==> config.mk <==
export PLATFORM = asap7
export DESIGN_NAME = airi5c_dec_queue_flat
export DESIGN_NICKNAME = d
export VERILOG_FILES = /design/src/rtl/airi5c_dec_queue_if.sv /design/src/rtl/airi5c_dec_queue.sv /design/src/flat_wrapper.sv
export SDC_FILE = /design/constraint.sdc
export NUM_CORES = 1
export LEC_CHECK = 0
export ABC_CLOCK_PERIOD_IN_PS = 250
export BUFFER_PORTS_ARGS = -buffer_cell BUFx2_ASAP7_75t_R
export CORE_ASPECT_RATIO = 0.7
export CORE_MARGIN = 2
export CORE_UTILIZATION = 25
export CORNER = TC
export DETAILED_ROUTE_END_ITERATION = 10
export SYNTH_ARGS = -nofsm -noshare
export SYNTH_HDL_FRONTEND = slang
export SYNTH_SLANG_ARGS = --single-unit
==> constraint.sdc <==
# times in ps, capacitances in fF
create_clock -name clk_i -period 250 [get_ports clk_i]
set_clock_uncertainty 20 [all_clocks]
set_input_delay 50 -clock clk_i [delete_from_list [all_inputs] [get_ports clk_i]]
set_output_delay 50 -clock clk_i [all_outputs]
set_load 1 [all_outputs]
==> src/rtl/airi5c_dec_queue_if.sv <==
// airi5c_dec_queue_if: fetch-side and decode-side handshake bundle of the decode queue.
interface airi5c_dec_queue_if #(
    parameter int XLEN = 32,
    parameter int ITW  = 2
);
    logic            in_valid_i;
    logic            in_ready_o;
    logic [XLEN-1:0] in_inst_i;
    logic [XLEN-1:0] in_pc_i;
    logic            out_valid_o;
    logic            out_ready_i;
    logic [XLEN-1:0] inst_o;
    logic [XLEN-1:0] pc_o;
    logic [ITW-1:0]  imm_type_o;
    logic            imm_used_o;
    logic            is_branch_o;
    logic            illegal_o;
    logic [1:0]      count_o;

    modport master (
        output in_valid_i, in_inst_i, in_pc_i, out_ready_i,
        input  in_ready_o, out_valid_o, inst_o, pc_o, imm_type_o,
               imm_used_o, is_branch_o, illegal_o, count_o
    );

    modport slave (
        input  in_valid_i, in_inst_i, in_pc_i, out_ready_i,
        output in_ready_o, out_valid_o, inst_o, pc_o, imm_type_o,
               imm_used_o, is_branch_o, illegal_o, count_o
    );
endinterface

==> src/rtl/airi5c_dec_queue.sv <==
// airi5c_dec_queue: two-entry fetch-to-decode queue that pre-classifies each word's immediate type.
module airi5c_dec_queue #(
    parameter int XLEN = 32,
    parameter int ITW  = 2
) (
    input logic              clk_i,
    input logic              rst_ni,
    input logic              flush_i,
    airi5c_dec_queue_if.slave q
);
    localparam logic [ITW-1:0] IMM_I = ITW'(0);
    localparam logic [ITW-1:0] IMM_S = ITW'(1);
    localparam logic [ITW-1:0] IMM_U = ITW'(2);
    localparam logic [ITW-1:0] IMM_J = ITW'(3);

    logic [XLEN-1:0] inst_q [2];
    logic [XLEN-1:0] pc_q   [2];
    logic [ITW-1:0]  type_q [2];
    logic [2:0]      flag_q [2];
    logic            wp, rp;
    logic [1:0]      count;
    logic            push, pop;
    logic [ITW-1:0]  type_d;
    logic            used_d, branch_d, illegal_d;

    assign q.in_ready_o  = count != 2'd2;
    assign q.out_valid_o = count != 2'd0;
    assign push          = q.in_valid_i & q.in_ready_o;
    assign pop           = q.out_valid_o & q.out_ready_i;

    // Compressed encodings never match a listed opcode, so they fall into the illegal default.
    always_comb begin
        type_d    = IMM_I;
        used_d    = 1'b1;
        branch_d  = 1'b0;
        illegal_d = q.in_inst_i[1:0] != 2'b11;
        case (q.in_inst_i[6:0])
            7'b0000011, 7'b0010011, 7'b0001111, 7'b1100111, 7'b1110011: ;
            7'b0100011: type_d = IMM_S;
            7'b1100011: begin
                type_d   = IMM_S;
                branch_d = 1'b1;
            end
            7'b0110111, 7'b0010111: type_d = IMM_U;
            7'b1101111: type_d = IMM_J;
            7'b0110011: used_d = 1'b0;
            default: begin
                used_d    = 1'b0;
                illegal_d = 1'b1;
            end
        endcase
    end

    always_ff @(posedge clk_i or negedge rst_ni) begin
        if (!rst_ni) begin
            wp    <= 1'b0;
            rp    <= 1'b0;
            count <= 2'd0;
            for (int i = 0; i < 2; i++) begin
                inst_q[i] <= '0;
                pc_q[i]   <= '0;
                type_q[i] <= IMM_I;
                flag_q[i] <= '0;
            end
        end else if (flush_i) begin
            wp    <= 1'b0;
            rp    <= 1'b0;
            count <= 2'd0;
        end else begin
            if (push) begin
                inst_q[wp] <= q.in_inst_i;
                pc_q[wp]   <= q.in_pc_i;
                type_q[wp] <= type_d;
                flag_q[wp] <= {used_d, branch_d, illegal_d};
                wp         <= ~wp;
            end
            if (pop) rp <= ~rp;
            count <= count + {1'b0, push} - {1'b0, pop};
        end
    end

    assign q.inst_o      = inst_q[rp];
    assign q.pc_o        = pc_q[rp];
    assign q.imm_type_o  = type_q[rp];
    assign q.imm_used_o  = flag_q[rp][2];
    assign q.is_branch_o = flag_q[rp][1];
    assign q.illegal_o   = flag_q[rp][0];
    assign q.count_o     = count;
endmodule

==> src/flat_wrapper.sv <==
// flat-port wrapper written by rule: the top's interface ports become plain ports
module airi5c_dec_queue_flat 
#(
    parameter int XLEN = 32,
    parameter int ITW  = 2
)
  (clk_i, rst_ni, flush_i, q_in_valid_i, q_in_inst_i, q_in_pc_i, q_out_ready_i, q_in_ready_o, q_out_valid_o, q_inst_o, q_pc_o, q_imm_type_o, q_imm_used_o, q_is_branch_o, q_illegal_o, q_count_o);
  airi5c_dec_queue_if #(.XLEN(XLEN), .ITW(ITW)) q_i ();
  input logic clk_i;
  input logic rst_ni;
  input logic flush_i;
  input wire logic [$bits(q_i.in_valid_i)-1:0] q_in_valid_i;
  input wire logic [$bits(q_i.in_inst_i)-1:0] q_in_inst_i;
  input wire logic [$bits(q_i.in_pc_i)-1:0] q_in_pc_i;
  input wire logic [$bits(q_i.out_ready_i)-1:0] q_out_ready_i;
  output wire logic [$bits(q_i.in_ready_o)-1:0] q_in_ready_o;
  output wire logic [$bits(q_i.out_valid_o)-1:0] q_out_valid_o;
  output wire logic [$bits(q_i.inst_o)-1:0] q_inst_o;
  output wire logic [$bits(q_i.pc_o)-1:0] q_pc_o;
  output wire logic [$bits(q_i.imm_type_o)-1:0] q_imm_type_o;
  output wire logic [$bits(q_i.imm_used_o)-1:0] q_imm_used_o;
  output wire logic [$bits(q_i.is_branch_o)-1:0] q_is_branch_o;
  output wire logic [$bits(q_i.illegal_o)-1:0] q_illegal_o;
  output wire logic [$bits(q_i.count_o)-1:0] q_count_o;
  assign q_i.in_valid_i = q_in_valid_i;
  assign q_i.in_inst_i = q_in_inst_i;
  assign q_i.in_pc_i = q_in_pc_i;
  assign q_i.out_ready_i = q_out_ready_i;
  assign q_in_ready_o = q_i.in_ready_o;
  assign q_out_valid_o = q_i.out_valid_o;
  assign q_inst_o = q_i.inst_o;
  assign q_pc_o = q_i.pc_o;
  assign q_imm_type_o = q_i.imm_type_o;
  assign q_imm_used_o = q_i.imm_used_o;
  assign q_is_branch_o = q_i.is_branch_o;
  assign q_illegal_o = q_i.illegal_o;
  assign q_count_o = q_i.count_o;
  airi5c_dec_queue #(.XLEN(XLEN), .ITW(ITW)) u_core (.clk_i(clk_i), .rst_ni(rst_ni), .flush_i(flush_i), .q(q_i));
endmodule
==> flow_metrics.env, run 1 <==
export IMPL_status="complete, but fails checks"
export IMPL_violations="negative setup slack"
export IMPL_gp_congestion=0.520
export IMPL_setup_violations=210
export IMPL_path_cells="BUFx6f, BUFx12f, NAND2x1, OA21x2, BUFx2"
export IMPL_synth_cell_type_count=31
export IMPL_coreArea_um2=407
export IMPL_r2r_start="u_core.q.count_o[0]"
export IMPL_port_buffers=141
export IMPL_reg2reg_to="u_core.pc_q[16]"
export IMPL_m2_usage_pct=14.5
export IMPL_hold_start="q_in_inst_i[8]"
export IMPL_wl_m2_um=1230
export IMPL_drt_iter0_markers=175
export IMPL_ys_ff_latch=142
export IMPL_critical_path_cell_count=5
export IMPL_seq_power_share_pct=35.0
export IMPL_avgViaCountPerCell=6.11
export IMPL_antenna_cells=0
export IMPL_path_clk_slew_ps=13
export IMPL_post_route_period_util_pct=137
export IMPL_die_height_um=21.1
export IMPL_report_final_slew_viol_count=0
export IMPL_drive_above_1_share_pct=52.6
export IMPL_wl_um=2870
export IMPL_htreeDepth=4
export IMPL_finalCriticalPeriod_ps=343
export IMPL_ant_nets=0
export IMPL_p_leak_nw=145
export IMPL_crit_type="register to primary output"
export IMPL_vias=8252
export IMPL_final_cells=1351
export IMPL_synth_top_cell_by_area="DFFASRHQNx1"
export IMPL_ys_seq_area_share_pct=51.8
export IMPL_endpoint="q_pc_o[6]"
export IMPL_syn_avg_cell_area_um2=0.143
export IMPL_cts_max_path_buffers=2
export IMPL_grt_busiest_layer="M2"
export IMPL_relSlewSlack_pct=69.6
export IMPL_grtUsagem3_pct=10.2
export IMPL_grt_util_m4_pct=2.70
export IMPL_ys_warn_count=1
export IMPL_cp_start_kind="register"
export IMPL_startpoint="u_core.rp"
export IMPL_cp_end_kind="primary output"
export IMPL_synth_most_common_cell="DFFASRHQNx1"
export IMPL_yosys_most_used_dff="DFFASRHQNx1"
export IMPL_fmax_ghz=2.92
export IMPL_r2r_slack_ps=-48
export IMPL_intPower_mw=1.79
export IMPL_clk_latency_ps=79
export IMPL_worstPathRequired_ps=180
export IMPL_route_detailed_drc=0
export IMPL_p_per_area_nw_per_um2=15900
export IMPL_grt_pass1_wl_um=4340
export IMPL_fin_ws_ps=-92.9
export IMPL_async_flop_share_pct=100
export IMPL_cts_sinks=142
export IMPL_hold_viol=0
export IMPL_rr_worst_depth=8
export IMPL_critPathTopFamily="buffers and inverters"
export IMPL_grt_setup_unrepaired="true"
export IMPL_area_growth_pct=55.4
export IMPL_io_pins=142
export IMPL_dp_cells=1135
export IMPL_cts_tree="done"
export IMPL_hold_class="primary input to register"
export IMPL_grt_usage_pct=5.87
export IMPL_cp_max_fo=16
export IMPL_yosys_area_top_type_share_pct=51.8
export IMPL_pwr_share_clk_pct=33.1
export IMPL_synth_common_cells="142 x DFFASRHQNx1, 131 x AO21x1, 79 x INVx1"
export IMPL_crit_arrival_ps=273
export IMPL_netlist_area_um2=104
export IMPL_dr_pass1_iters=4
export IMPL_rows=62
export IMPL_power_switching_uw=776
export IMPL_dp_hpwl_um=1790
export IMPL_wl_m3_um=1230
export IMPL_dieArea_um2=598
export IMPL_synthCells=728
export IMPL_slowest_stage="DFFASRHQNx1"
export IMPL_numCtsBuffers=17
export IMPL_netlist_top_cells_area="DFFASRHQNx1 52%, AO21x1 11%, OA21x2 7.2%"
export IMPL_grt_max_degree=33
export IMPL_wire_per_inst_um=2.12
export IMPL_finalSetupTns_ps=-10934
export IMPL_critPathBufInv=3
export IMPL_grt_pass1_vias=7651
export IMPL_die_w_um=28.4
export IMPL_worst_slew_pin_transition_ps=97.2
export IMPL_grt_overflow_total=0
export IMPL_wl_m4_um=309
export IMPL_cap_viol_max_count=0
export IMPL_ir_drop_mv=5.55
export IMPL_nets=1284
export IMPL_switching_share_pct=30.3
export IMPL_max_stage_delay_ps=69
export IMPL_pwr_share_comb_pct=31.9
export IMPL_start_util_pct=25.6
export IMPL_root_buffer="BUFx8"
==> repair_timing <==
| item | in CTS | in global routing |
|---|---|---|
| resized for setup | 216 | 45 |
| gates cloned | 24 | 3 |
| hold buffers | 139 | 2 |
| hold endpoints to repair | 151 | 2 |
| setup endpoints to repair | 207 | 211 |
| setup buffers | 18 | 7 |
| pin swaps | 65 | 25 |
==> worst reg2reg max path, stage delays in order (launching register included) <==
cell and delay [ps]:
DFFASRHQNx1 60, BUFx3 24, INVx4 8, OA21x2 28, AND3x4 37, BUFx6f 28, INVx11 13, BUFx12f 34
AO21x1 24
==> cells in the final DEF (no fill, tap or decap), types with 4 or more instances in the layout <==
| cell type | count |
|---|---|
| BUFx2 | 274 |
| DFFASRHQNx1 | 142 |
| TIEHIx1 | 142 |
| AO21x1 | 131 |
| INVx1 | 78 |
| OA21x2 | 73 |
| NAND2x1 | 66 |
| NOR2x2 | 65 |
| AND2x4 | 53 |
| BUFx12f | 40 |
| BUFx6f | 31 |
| BUFx3 | 27 |
| AND2x2 | 21 |
| BUFx16f | 16 |
| AO21x2 | 10 |
| INVx4 | 6 |
| NAND2x2 | 6 |
| NOR2x1 | 4 |
| AND3x1 | 4 |
| BUFx4f | 4 |
==> power groups by stage <==
stage	Clock [mW]	Sequential, mW	Combinational (mW)
6_report	0.848	0.898	0.819
5_1_grt	0.886	0.906	0.869
3_5_place_dp	0	0.883	0.676
4_1_cts	0.862	0.894	0.816
3_3_place_gp	0	0.883	0.674
2_1_floorplan	0	0.875	0.492
==> how the worst min path moves through the flow <==
stage                              endpoint  slack, ps  cells past startpoint
after floorplan            u_core.flag_q[0]          9                      0
after global placement     u_core.flag_q[0]         37                      1
after detailed placement   u_core.flag_q[0]         37                      1
after CTS                 u_core.inst_q[17]        0.1                      4
after global routing        u_core.pc_q[29]        0.1                      4
final                      u_core.inst_q[8]          5                      4
==> sequential cells by signal, summed over array words and instances, names as in the netlist <==
| signal | count |
|---|---|
| u_core.inst_q | 64 |
| u_core.flag_q | 6 |
| u_core.pc_q | 64 |
| u_core.rp | 1 |
| u_core.type_q | 4 |
| u_core.q.count_o | 2 |
| u_core.wp | 1 |
==> per-stage QoR <==
| stage | util, % | worst slack [ps] | cell area [um2] | total power, mW | hold slack [ps] |
|---|---|---|---|---|---|
| 2_1_floorplan | - | -21.5 | 113 | 1.37 | 8.84 |
| 3_3_place_gp | 31.2 | -19.3 | 127 | 1.56 | 37.1 |
| 3_5_place_dp | 31.2 | -22.2 | 127 | 1.56 | 37.3 |
| 4_1_cts | 39.3 | -93.4 | 160 | 2.57 | 0.131 |
| 5_1_grt | 39.7 | -105 | 162 | 2.66 | 0.134 |
| 6_report | 39.7 | -92.9 | 162 | 2.57 | 4.60 |
==> kinds of logic after synthesis <==
logic type	share of synthesized area (%)
AO/OA/AOI/OAI	20.5
other	0.0421
buffers and inverters	7.95
AND/OR/NAND/NOR	19.5
flip-flops	51.8
XOR/XNOR	0.154
==> metal layers <==
metal  share of wire [%]  vias up
M1                     -     3145
M2                    43     4530
M3                    43      486
M4                    11       91
M5                   3.4        0
M6                     0        0
M7                     0        -
==> final cells by class <==
class	count	area, um2
Clock buffer	23	6.21
Clock inverter	8	0.671
Fill cell	1912	245
Inverter	81	3.78
Multi-Input combinational cell	455	49.3
Sequential cell	142	53.8
Tap cell	124	3.62
Tie cell	142	6.21
Timing Repair Buffer	375	37.8
Timing Repair inverter	1	0.117
Power figures use the tool's default switching activity.
==> run 2, diff against run 1 <==
Settings changed: CELL_PAD_IN_SITES_DETAIL_PLACEMENT set to 1, CELL_PAD_IN_SITES_GLOBAL_PLACEMENT set to 2, PLACE_DENSITY_LB_ADDON set to 0.1.
==> flow_metrics.env, run 2 (synthesis results as in run 1) <==
export IMPL_status="complete, but fails checks"
export IMPL_violations="negative setup slack"
export IMPL_worstPathRequired_ps=180
export IMPL_max_stage_delay_ps=68
export IMPL_p_per_area_nw_per_um2=15900
export IMPL_nets=1291
export IMPL_top_regs="u_core.inst_q (64), u_core.pc_q (64), u_core.flag_q (6)"
export IMPL_fmax_ghz=2.91
export IMPL_rr_worst_depth=8
export IMPL_min_path_cells=4
export IMPL_finalCriticalPeriod_ps=343
export IMPL_gp_congestion=0.524
export IMPL_setup_violations=211
export IMPL_wl_um=3160
export IMPL_crit_path_frequent_cell="BUFx6f"
export IMPL_root_buffer="BUFx8"
export IMPL_antenna_cells=0
export IMPL_dr_pass1_iters=4
export IMPL_ant_nets=0
export IMPL_drt_iter0_markers=140
export IMPL_path_clk_slew_ps=14
export IMPL_crit_arrival_ps=273
export IMPL_wl_m2_um=1440
export IMPL_crit_type="register to primary output"
export IMPL_coreArea_um2=407
export IMPL_path_cells="BUFx6f, BUFx6f, NAND2x1, OA21x2, BUFx2"
export IMPL_cp_end_kind="primary output"
export IMPL_numCtsBuffers=17
export IMPL_report_final_slew_viol_count=0
export IMPL_wl_m4_um=179
export IMPL_relSlewSlack_pct=56.0
export IMPL_cts_tree="done"
export IMPL_hold_viol=0
export IMPL_p_leak_nw=147
export IMPL_avgViaCountPerCell=6.07
export IMPL_layout_commonest_cell="BUFx2"
export IMPL_grt_max_degree=25
export IMPL_grt_overflow_total=0
export IMPL_grt_pass1_wl_um=4760
export IMPL_start_util_pct=25.6
export IMPL_drive_above_1_share_pct=52.6
export IMPL_port_buffers=141
export IMPL_post_route_period_util_pct=137
export IMPL_grt_pass1_vias=8060
export IMPL_grt_setup_unrepaired="true"
export IMPL_slowest_stage="DFFASRHQNx1"
export IMPL_cts_sinks=142
export IMPL_area_growth_pct=56.7
export IMPL_wl_m3_um=1400
export IMPL_io_pins=142
export IMPL_cp_start_kind="register"
export IMPL_cts_max_path_buffers=2
export IMPL_cp_max_fo=12
export IMPL_wire_per_inst_um=2.33
export IMPL_final_cell_mix="267 x BUFx2, 142 x DFFASRHQNx1, 142 x TIEHIx1"
export IMPL_dieArea_um2=598
export IMPL_die_height_um=21.1
export IMPL_ir_drop_mv=6.21
export IMPL_die_w_um=28.4
export IMPL_fillers=2458
export IMPL_dp_hpwl_um=2020
export IMPL_hold_class="primary input to register"
export IMPL_worst_slew_pin_transition_ps=141
export IMPL_final_cell_area_um2=163
export IMPL_route_detailed_drc=0
export IMPL_vias=8241
export IMPL_cap_viol_max_count=0
export IMPL_grt_usage_pct=6.50
export IMPL_fin_ws_ps=-93.4
export IMPL_rows=62
export IMPL_dpl_cell_area_um2=129
export IMPL_clk_latency_ps=79
export IMPL_htreeDepth=4
export IMPL_final_util_pct=40.0
## run 2: layout make-up
cell class / instances / area (um2) / share of cell area [%]
clock inverters: 7 / 0.583 / 0.358
inverters: 81 / 3.72 / 2.28
multi-input cells: 457 / 50.4 / 30.9
tie cells: 142 / 6.21 / 3.81
flip-flops and latches: 142 / 53.8 / 33.0
clock buffers: 23 / 6.50 / 3.99
repair buffers: 380 / 38.0 / 23.3
repair inverters: 1 / 0.0875 / 0.0537
well taps: 124 / 3.62 / 2.22
## run 2: metrics by stage
| stage | cells | TNS [ps] | total power [mW] | hold WS, ps | setup slack, ps |
|---|---|---|---|---|---|
| floorplan | 869 | -1747 | 1.37 | 8.84 | -21.5 |
| detailed placement | 1149 | -2354 | 1.58 | 38.9 | -22.6 |
| global route | 1357 | -13889 | 2.70 | 0.357 | -109 |
| CTS | 1354 | -11545 | 2.61 | 0.231 | -98.1 |
| finish | 1357 | -11910 | 2.59 | 4.11 | -93.4 |
| global placement | 1149 | -2059 | 1.58 | 38.8 | -19.9 |
## run 2: worst paths after layout
path                                startpoint  slack [ps]                end
max                                  u_core.rp         -93          q_pc_o[4]
min                            q_in_inst_i[24]           4  u_core.inst_q[24]
max reg2reg                u_core.q.count_o[0]         -56     u_core.pc_q[0]
min reg2reg                   u_core.flag_q[0]          39   u_core.flag_q[0]
max in group asynchronous               rst_ni         134  u_core.inst_q[11]
min in group asynchronous               rst_ni           5  u_core.inst_q[22]
## run 2: metal layers
metal	GRT usage, %	vias up
M7	0	-
M6	0	0
M5	1.77	2
M4	2.28	105
M3	12.1	293
M2	15.7	4679
M1	-	3162
## run 2: critical path: cells and delay by family, from the launching register on
kind	cells	cell delay [ps]
AND/OR/NAND/NOR	1	15
buffers and inverters	3	79
flip-flops	1	68
AO/OA/AOI/OAI	1	23
## run 2: where the power goes
part | internal [mW] | switching [mW] | total, mW
registers | 0.785 | 0.110 | 0.896
logic | 0.474 | 0.352 | 0.826
clock network | 0.559 | 0.313 | 0.872
## run 2: repair_timing
action	in CTS	in global routing
hold endpoints to repair	154	2
resized for setup	194	37
cloned	24	0
hold buffers	132	2
pin swaps	21	18
setup buffers	19	6
endpoints found under the setup margin	209	211
==> run 3, diff against run 2 <==
--- a/config.mk
+++ b/config.mk
@@ -11,3 +11,2 @@
 export CELL_PAD_IN_SITES_GLOBAL_PLACEMENT = 2
-export CORE_ASPECT_RATIO = 0.7
 export CORE_MARGIN = 2
==> constraint.sdc (replaced) <==
# times in ps, capacitances in fF
create_clock -name clk_i -period 250 [get_ports clk_i]
set_clock_uncertainty 20 [all_clocks]
set_input_delay 12.5 -clock clk_i [delete_from_list [all_inputs] [get_ports clk_i]]
set_output_delay 12.5 -clock clk_i [all_outputs]
set_load 1 [all_outputs]
==> flow_metrics.env, run 3 (synthesis results as in run 1) <==
export IMPL_root_buffer="BUFx4"
export IMPL_relSlewSlack_pct=44.2
export IMPL_cts_sinks=142
export IMPL_area_growth_pct=69.3
export IMPL_grt_busiest_layer="M2"
export IMPL_route_detailed_drc=0
export IMPL_seq_power_share_pct=36.5
export IMPL_cts_max_path_buffers=2
export IMPL_path_clk_slew_ps=16
export IMPL_ant_nets=0
export IMPL_grt_usage_pct=6.74
export IMPL_die_height_um=24.4
export IMPL_worst_slew_pin_transition_ps=179
export IMPL_switching_share_pct=30.6
export IMPL_layout_commonest_cell="BUFx2"
export IMPL_rows=74
export IMPL_r2r_start="u_core.q.count_o[0]"
export IMPL_cts_tree="done"
export IMPL_clk_latency_ps=86
export IMPL_wl_um=3380
export IMPL_hold_class="primary input to register"
export IMPL_dr_pass1_iters=3
export IMPL_startpoint="u_core.rp"
export IMPL_hold_start="q_in_inst_i[2]"
export IMPL_top_regs="u_core.inst_q (64), u_core.pc_q (64), u_core.flag_q (6)"
export IMPL_fmax_ghz=3.10
export IMPL_gp_congestion=0.526
export IMPL_fin_ws_ps=-72.6
export IMPL_io_pins=142
export IMPL_ir_drop_mv=4.85
export IMPL_pwr_share_clk_pct=26.9
export IMPL_grt_max_degree=32
export IMPL_grt_setup_unrepaired="true"
export IMPL_dieArea_um2=595
export IMPL_hold_viol=0
export IMPL_violations="negative setup slack"
export IMPL_report_final_slew_viol_count=0
export IMPL_crit_type="register to primary output"
export IMPL_wire_per_inst_um=2.15
export IMPL_final_cell_area_um2=176
export IMPL_cp_end_kind="primary output"
export IMPL_finalCriticalPeriod_ps=323
export IMPL_post_route_period_util_pct=129
export IMPL_setup_violations=209
export IMPL_grt_overflow_total=0
export IMPL_numCtsBuffers=17
export IMPL_pwr_share_comb_pct=36.6
export IMPL_p_per_area_nw_per_um2=14100
export IMPL_antenna_cells=0
export IMPL_grt_pass1_vias=8715
export IMPL_worst_hold_slack_ps=3.84
export IMPL_drt_iter0_markers=155
export IMPL_status="complete, but fails checks"
export IMPL_dpl_cell_area_um2=127
export IMPL_intPower_mw=1.72
export IMPL_vias=9153
export IMPL_cap_viol_max_count=0
export IMPL_cp_start_kind="register"
export IMPL_port_buffers=141
export IMPL_die_w_um=24.4
export IMPL_place_ws_ps=-25.8
export IMPL_final_cell_mix="445 x BUFx2, 142 x DFFASRHQNx1, 142 x TIEHIx1"
export IMPL_drive_above_1_share_pct=60.7
export IMPL_power_switching_uw=758
export IMPL_m2_usage_pct=14.8
export IMPL_htreeDepth=4
export IMPL_start_util_pct=25.6
export IMPL_grt_util_m4_pct=2.30
export IMPL_worstPathRequired_ps=218
export IMPL_nets=1484
export IMPL_cp_max_fo=8
export IMPL_avgViaCountPerCell=5.82
export IMPL_grtUsagem3_pct=13.6
export IMPL_fillers=2624
export IMPL_p_leak_nw=157
export IMPL_dp_hpwl_um=1990
export IMPL_grt_pass1_wl_um=4960
export IMPL_coreArea_um2=406
export IMPL_crit_arrival_ps=290
## run 3: cell count changes in the layout (fill, tap and decap cells not counted), moves of 16 or more
| cell | before | now |
|---|---|---|
| AND2x2 | 6 | 38 |
| AND2x4 | 68 | 36 |
| BUFx16f | 17 | 1 |
| BUFx2 | 267 | 445 |
| BUFx3 | 31 | 48 |
| NAND2x1 | 70 | 44 |
| NAND2x2 | 2 | 28 |
## run 3: power by group through the flow
stage	registers (mW)	clock network (mW)	logic [mW]
2_1_floorplan	0.875	0	0.491
3_3_place_gp	0.884	0	0.682
3_5_place_dp	0.884	0	0.683
4_1_cts	0.900	0.681	0.880
5_1_grt	0.912	0.701	0.962
6_report	0.904	0.666	0.907
## run 3: path summary, 6_finish.rpt
check	end	slack, ps	cells past startpoint
min in group asynchronous	u_core.inst_q[20]	12	6
worst max register to register	u_core.pc_q[40]	-41	7
max in group asynchronous	u_core.pc_q[37]	70	7
worst min-delay path	u_core.flag_q[4]	4	6
worst max-delay path	q_inst_o[20]	-73	6
worst min register to register	u_core.flag_q[0]	36	1
## run 3: layout make-up
cell class | count | area (um2) | area share, %
Clock inverter | 3 | 0.248 | 0.141
Inverter | 81 | 3.73 | 2.12
Tie cell | 142 | 6.21 | 3.53
Tap cell | 148 | 4.32 | 2.45
Clock buffer | 27 | 4.90 | 2.78
Timing Repair inverter | 1 | 0.117 | 0.0663
Timing Repair Buffer | 574 | 53.0 | 30.1
Sequential cell | 142 | 53.8 | 30.6
Multi-Input combinational cell | 456 | 49.7 | 28.2
## run 3: per-layer routing
layer,wire [um],vias to the layer above
M7,0,-
M2,1390,5201
M1,-,3547
M6,0,0
M5,137,0
M4,211,86
M3,1640,319
## run 3: repair_timing
item,CTS,global route
cloned,32,2
pin swaps,59,21
gates resized for setup,247,38
setup buffers,15,13
setup endpoints to repair,208,211
endpoints found under the hold margin,284,65
hold buffers,247,89
## run 3: per-stage QoR
stage	TNS [ps]	util, %	total power [mW]	instances
after floorplan	-1747	-	1.37	869
after global placement	-2383	31.3	1.57	1154
after detailed placement	-2773	31.3	1.57	1154
after CTS	-9297	41.2	2.46	1478
after global routing	-11436	43.4	2.58	1574
final	-8999	43.4	2.48	1574
## run 3: critical path, stage by stage, from the launching register on
cell and delay (ps):
DFFASRHQNx1 65, BUFx6f 29, BUFx12f 23, BUFx12f 22, NAND2x2 15, OA21x2 23
BUFx3 16
